`config.mk`:
```
export PLATFORM = ihp-sg13g2
export DESIGN_NAME = conv_module_with_adder
export DESIGN_NICKNAME = d
export VERILOG_FILES = /design/src/rtl/conv_module_with_adder.sv
export SDC_FILE = /design/constraint.sdc
export NUM_CORES = 2
export LEC_CHECK = 0
export BUFFER_PORTS_ARGS = -buffer_cell sg13g2_buf_4
export CAP_MARGIN = 20
export CELL_PAD_IN_SITES_DETAIL_PLACEMENT = 1
export CELL_PAD_IN_SITES_GLOBAL_PLACEMENT = 1
export CORE_UTILIZATION = 44
export DETAILED_ROUTE_END_ITERATION = 10
export PLACE_DENSITY_LB_ADDON = 0.1
export SYNTH_ARGS = -nofsm -noshare
export SYNTH_HDL_FRONTEND = slang
export SYNTH_SLANG_ARGS = --single-unit
export TNS_END_PERCENT = 100
```
`constraint.sdc`:
```
create_clock -name clock -period 16.2 [get_ports clock]
set_input_delay 1.62 -clock clock [delete_from_list [all_inputs] [get_ports clock]]
set_output_delay 1.62 -clock clock [all_outputs]
set_load 0.01 [all_outputs]
```
`src/rtl/conv_module_with_adder.sv`:
```
// Streaming valid-region 2-D convolution: line buffers + shift window, one product stage, one adder-tree stage.
// Latency: dotproductReady pulses 2 rising edges after the edge that accepts a window's bottom-right pixel.
// Backpressure: isValid=0 freezes counters, buffers and kernel loading; issued pipeline stages still drain.
module conv_module_with_adder #(
    parameter int bitwidth    = 8,
    parameter int filterWidth = 3,
    parameter int imageWidth  = 11
) (
    input  logic                clock,
    input  logic                reset,
    input  logic [bitwidth-1:0] data_in,
    input  logic                isValid,
    input  logic [bitwidth-1:0] filter_in,
    output logic [31:0]         dotproduct,
    output logic                dotproductReady
);

    localparam int TAPS = filterWidth * filterWidth;
    localparam int CW   = $clog2(imageWidth);
    localparam int KW   = $clog2(TAPS + 1);
    localparam int PW   = 2 * bitwidth;
    localparam logic [CW-1:0] LAST = CW'(imageWidth - 1);
    localparam logic [CW-1:0] EDGE = CW'(filterWidth - 1);
    localparam logic [KW-1:0] NTAP = KW'(TAPS);

    logic [CW-1:0]       row;
    logic [CW-1:0]       col;
    logic [KW-1:0]       tap_cnt;
    logic [bitwidth-1:0] w       [TAPS];
    logic [bitwidth-1:0] lb      [filterWidth-1][imageWidth];
    logic [bitwidth-1:0] win     [filterWidth][filterWidth];
    logic [bitwidth-1:0] col_vec [filterWidth];
    logic                win_vld;
    logic [PW-1:0]       prod    [TAPS];
    logic                prod_vld;
    logic [31:0]         sum;

    // Column entering the window: buffered rows above, live pixel at the bottom.
    always_comb begin
        for (int r = 0; r < filterWidth - 1; r++) begin
            col_vec[r] = lb[r][col];
        end
        col_vec[filterWidth-1] = data_in;
    end

    always_ff @(posedge clock or posedge reset) begin
        if (reset) begin
            row     <= '0;
            col     <= '0;
            tap_cnt <= '0;
            for (int k = 0; k < TAPS; k++) begin
                w[k] <= '0;
            end
        end else if (isValid) begin
            if (tap_cnt < NTAP) begin
                w[tap_cnt] <= filter_in;
                tap_cnt    <= tap_cnt + 1'b1;
            end
            if (col == LAST) begin
                col <= '0;
                if (row == LAST) begin
                    row     <= '0;
                    tap_cnt <= '0;
                end else begin
                    row <= row + 1'b1;
                end
            end else begin
                col <= col + 1'b1;
            end
        end
    end

    always_ff @(posedge clock or posedge reset) begin
        if (reset) begin
            win_vld <= 1'b0;
            for (int r = 0; r < filterWidth - 1; r++) begin
                for (int c = 0; c < imageWidth; c++) begin
                    lb[r][c] <= '0;
                end
            end
            for (int r = 0; r < filterWidth; r++) begin
                for (int c = 0; c < filterWidth; c++) begin
                    win[r][c] <= '0;
                end
            end
        end else begin
            win_vld <= isValid && (row >= EDGE) && (col >= EDGE);
            if (isValid) begin
                // Each line-buffer slot moves up one row; the bottom slot takes the live pixel.
                for (int r = 0; r < filterWidth - 1; r++) begin
                    lb[r][col] <= col_vec[r+1];
                end
                for (int r = 0; r < filterWidth; r++) begin
                    for (int c = 0; c < filterWidth - 1; c++) begin
                        win[r][c] <= win[r][c+1];
                    end
                    win[r][filterWidth-1] <= col_vec[r];
                end
            end
        end
    end

    always_ff @(posedge clock or posedge reset) begin
        if (reset) begin
            prod_vld <= 1'b0;
            for (int k = 0; k < TAPS; k++) begin
                prod[k] <= '0;
            end
        end else begin
            prod_vld <= win_vld;
            if (win_vld) begin
                for (int k = 0; k < TAPS; k++) begin
                    prod[k] <= PW'(win[k / filterWidth][k % filterWidth]) * PW'(w[k]);
                end
            end
        end
    end

    always_comb begin
        sum = '0;
        for (int k = 0; k < TAPS; k++) begin
            sum = sum + 32'(prod[k]);
        end
    end

    always_ff @(posedge clock or posedge reset) begin
        if (reset) begin
            dotproduct      <= '0;
            dotproductReady <= 1'b0;
        end else begin
            dotproductReady <= prod_vld;
            if (prod_vld) begin
                dotproduct <= sum;
            end
        end
    end

endmodule

```
# Yosys cells after proc, flatten, opt, wreduce, memory -nomap -nowiden
# Cells that the tools add are included.
# word_totals
ff_bits,511
output_inout_bits,33
# classes
n_reduce_logical,6
n_bitwise,2
magnitude_cmp,7
mux,18
eq_ne,2
n_addsub,11
mul,9
# ops
operator,n
88-bit bitwise mux,2
8-bit by 8-bit multiplier with 16-bit output,9
72-bit bitwise mux,1
8-bit binary-select mux with 4-bit select,2
8-bit demux with 4-bit select,2
8-bit 2-to-1 mux,6
23-bit by 16-bit adder with 24-bit output,1
22-bit by 16-bit adder with 23-bit output,1
21-bit by 16-bit adder with 22-bit output,1
20-bit by 16-bit adder with 21-bit output,1
19-bit by 16-bit adder with 20-bit output,1
4-bit 2-to-1 mux,5
18-bit by 16-bit adder with 19-bit output,1
17-bit by 16-bit adder with 18-bit output,1
16-bit by 16-bit adder with 17-bit output,1
"4-bit by 1-bit adder with 4-bit output, second input constant",3
"5-bit >= comparator, second input constant",2
"5-bit by 1-bit less-than comparator with 1-bit output, second input constant",2
4-bit inverter with 5-bit output,2
"4-bit == test, second input constant",2
"4-bit by 2-bit >= comparator with 1-bit output, second input constant",2
1-bit logical AND,4
"4-bit less-than comparator, second input constant",1
2-bit AND reduction,2

# Logic depth before layout (Yosys ltp)
# logic_depth
word_depth,8
ltp_mapped,25
depth_no_buf,18

# Worst setup path after synthesis
# No wires, ideal clock.
# synth_path
kind,reg2reg
startpoint,reg prod[72] (netlist name)
endpoint,reg dotproduct[17]
setup_ns,0.118
period_less_slack_ns,2.813
path_slack_ns,13.387
stages_incl_launch_ff,26
t_arrival_ns,2.695
t_required_ns,16.082
cell_sequence,dfrbpq_1 > buf_4 > xnor2_1 > xnor2_1 > a21o_1 > buf_4 > and4_1 > or3_1 > buf_2 > and2_1 > buf_4 > inv_2 > a221oi_1 > buf_2 > xor2_1 > nand2b_1 > nor3_1 > nand4_1 > nand4_1 > buf_4 > o21ai_1 > a221oi_1 > buf_2 > a21o_1 > xnor2_1 > mux2_1
# synth_via
elab_chain_cells,5
# synth_lines
element,line_no,text
start: declaration,34,logic [PW-1:0] prod [TAPS];
start signal: indexed assignment,113,prod[k] <= PW'(win[k / filterWidth][k % filterWidth]) * PW'(w[k]);
19-bit by 16-bit adder with 20-bit output,122,sum = sum + 32'(prod[k]);
20-bit by 16-bit adder with 21-bit output,122,
21-bit by 16-bit adder with 22-bit output,122,
22-bit by 16-bit adder with 23-bit output,122,
23-bit by 16-bit adder with 24-bit output,122,
end signal: assignment,133,dotproduct <= sum;
end: declaration,14,"output logic [31:0] dotproduct,"
# Every way passes these cells.
# A chain may end at the register's enable or synchronous reset.

# Worst setup path in the final report
# layout_path
startpoint,reg prod[19] (netlist name)
endpoint,reg dotproduct[17]
# layout_via
elab_chain_cells,2
# layout_lines
element,line_no
22-bit by 16-bit adder with 23-bit output,122
23-bit by 16-bit adder with 24-bit output,122
# Every way passes these cells.

==> summary.md <==
| Metric | Value |
|---|---|
| Worst EP required | `about 16000 ps` |
| First-pass GRT wire length | `~300000 um` |
| Clk sinks | `approximately 500` |
| N_diodes | `0` |
| Post_cts resized | `0` |
| Setup violators final | `0` |
| Skew final | `slightly below 30 ps` |
| Die X-Extent | `around 480 um` |
| IO Count | `52` |
| Worst-case clock buffer depth | `3` |
| Grt Metal4 use | `0.0743%` |
| Worst rel slew slack | `about two thirds` |
| Synthesized area | `~90000 um2` |
| WL final | `around 190000 um` |
| Vias | `42000` |
| Critical Path End | `dotproduct[17]` |
| CTS tree | `done` |
| Setup TNS | `0 ps` |
| 1st-iter DRT viols | `1937` |
| Unrepaired setup endpoints after global routing | `false` |
| Post-synthesis mux area share | `approximately 7.7%` |
| Metal2 GRT Util | `about a quarter` |
| Initial core utilization | `between 40% and 50%` |
| Core area | `between 150000 and 200000 um2` |
| R2r endpoint | `dotproduct[17]` |
| CP endpoint kind | `flip-flop` |
| CP Max Fanout | `8` |
| Total global-route track usage | `10.5%` |
| Status | `finished with violations` |
| Die area | `approximately 230000 um2` |
| #FFs+latches synth | `between 400 and 500` |
| Chip Height | `just under 500 um` |
| Critical path class | `reg2reg` |
| Prevailing post-synth register cell | `dfrbpq_1` |
| Worst Tran Pin Value | `~830 ps` |
| Critical Path Source Type | `flip-flop` |
| GRT Metal3 Usage | `between 10% and 20%` |
| Worst r2r src | `prod[19]` |
| Most used routing layer | `Metal2` |
| WL/cell | `roughly 30 um` |
| Drt first pass iters | `5` |
| Hold Buf Count CTS | `0` |
| Syn. warnings | `1` |
| Hold crit path type | `reg2reg` |
| Worst EP arrival | `3850 ps` |
| Vias per inst | `about 6.5` |
| # nets final | `around 6500` |
| Area delta synth->final | `0.856%` |
| # rows | `between 100 and 150` |
| Period utilisation layout | `22.4%` |
| Share of post-route cells with drive strength above 1 | `under 10%` |
| Tapcells | `0` |
| # H-tree levels | `4` |
| XOR/XNOR Fraction of Synth Area | `between 10% and 20%` |
| FMAX | `around 0.28 GHz` |
| Final hold viol count | `0` |
| Reg2Reg Depth | `19` |
| Critical Path Source | `prod[19]` |
| Sequential cell area fraction in the yosys report | `around 28%` |
| Synth Instances | `roughly 6700` |
| Final Slew Violations | `0` |
| Largest net degree at the start of global routing | `17` |
| DRC | `0` |
| Fraction of the mapped netlist area in simple logic gates | `between 20% and 30%` |
| Max-fanout violation count | `1` |
| Worst-skew pair later-pin latency | `about 350 ps` |
| Avg Cell Area, Syn | `between 10 and 15 um2` |
| Post-CTS Setup Inserts | `0` |
| Initial antenna violation count | `0` |
| Vias in the first global route | `approximately 44000` |
| Max Cap Viol | `0` |
| Failing checks | `max-fanout violations` |
| Distinct cells, synth | `39` |
| Num CTS Buffers | `80` |
| Reg clk slew, reported paths | `~20 ps` |
| Compound-Gate Fraction of Synth Area | `15.7%` |
| Reg2Reg Setup Slack | `about 13000 ps` |
| Root buf cell | `buf_16` |
| Min cycle time layout | `roughly 3600 ps` |
| Routed Antenna Nets | `0` |
| Routability Congestion | `0.464` |
| Largest family of logic cells by synthesized area | `simple AND/OR/NAND/NOR gates` |
| Buffers on Ports | `39` |
| Most common cell after layout, fill and taps aside | `nand2_1` |
| Post-DP HPWL | `approximately 160000 um` |
| Global route total overflow | `0` |
| Most frequent cells in the layout | `nand2_1, xnor2_1, o21ai_1, nor2_1, dfrbpq_1` |
layer usage:
layer	share of wire [%]	routed length, um
Metal5	0.016	31
Metal4	1.6	3010
Metal3	45	87300
Metal2	53	103000
stage by stage:
step	instances	cell area, um2	hold slack [ps]	worst slack, ps	util (%)
final	6504	88900	280	12570	44.6
after global routing	6504	88900	287	12150	44.6
after CTS	6504	88900	282	12540	44.6
after detailed placement	6421	85200	275	12430	42.7
after global placement	6421	85200	270	12480	42.7
after floorplan	6735	88200	191	5990	-
cell families after synthesis:
logic type	after synthesis
and+or+nand+nor	2473
AOI/OAI and AO/OA	1402
xor gates and xnor gates	1025
buffers and inverters	984
DFF	499
muxes	340
other	1
final cells by class:
type	instances	area (um2)
Fill cell	14300	110000
Tie cell	12	87.1
Timing Repair Buffer	486	3810
Clock inverter	2	16.3
Clock buffer	81	3670
Inverter	184	1000
Sequential cell	499	24400
Multi-Input combinational cell	5240	55900
cells in the mapped netlist (139+ instances only):
cell type	count	area [um2]
inv_1	183	996
xnor2_1	794	11500
buf_2	139	1260
buf_1	585	4250
a22oi_1	153	1660
o21ai_1	593	5380
dfrbpq_1	499	24400
xor2_1	231	3350
and2_1	179	1620
a21oi_1	461	4180
mux2_1	308	5590
or2_1	155	1410
nor2_1	568	4120
nand2_1	949	6890
worst min path at each step:
stage | start | slack (ps) | cells after the start | end
floorplan | prod_vld | 190 | 0 | dotproductReady
global placement | lb[141] | 270 | 2 | lb[141]
detailed placement | lb[160] | 280 | 2 | lb[160]
CTS | lb[160] | 280 | 2 | lb[160]
global route | lb[166] | 290 | 2 | lb[166]
finish | lb[160] | 280 | 2 | lb[160]
worst max-delay path, stage by stage, from the launching register on:
cell	delay, ps
dfrbpq_1	210
xnor2_1	120
xnor2_1	320
xnor2_1	170
xnor2_1	240
buf_1	220
or3_1	150
nand4_1	150
o21ai_1	190
nand3_1	130
a21o_1	150
a221oi_1	170
a21oi_1	170
nand4_1	80
nand4_1	280
o21ai_1	160
a221oi_1	180
a21o_1	160
xnor2_1	120
mux2_1	130
sequential cells by signal, summed over array words and instances, names as in the netlist:
name / cells
col: 4
dotproduct: 20
dotproductReady: 1
lb: 176
prod: 144
prod_vld: 1
row: 4
tap_cnt: 4
w: 72
win: 72
win_vld: 1
Power is not shown: default switching activity piles up to over one toggle a cycle in this logic, so the estimate is an artifact.
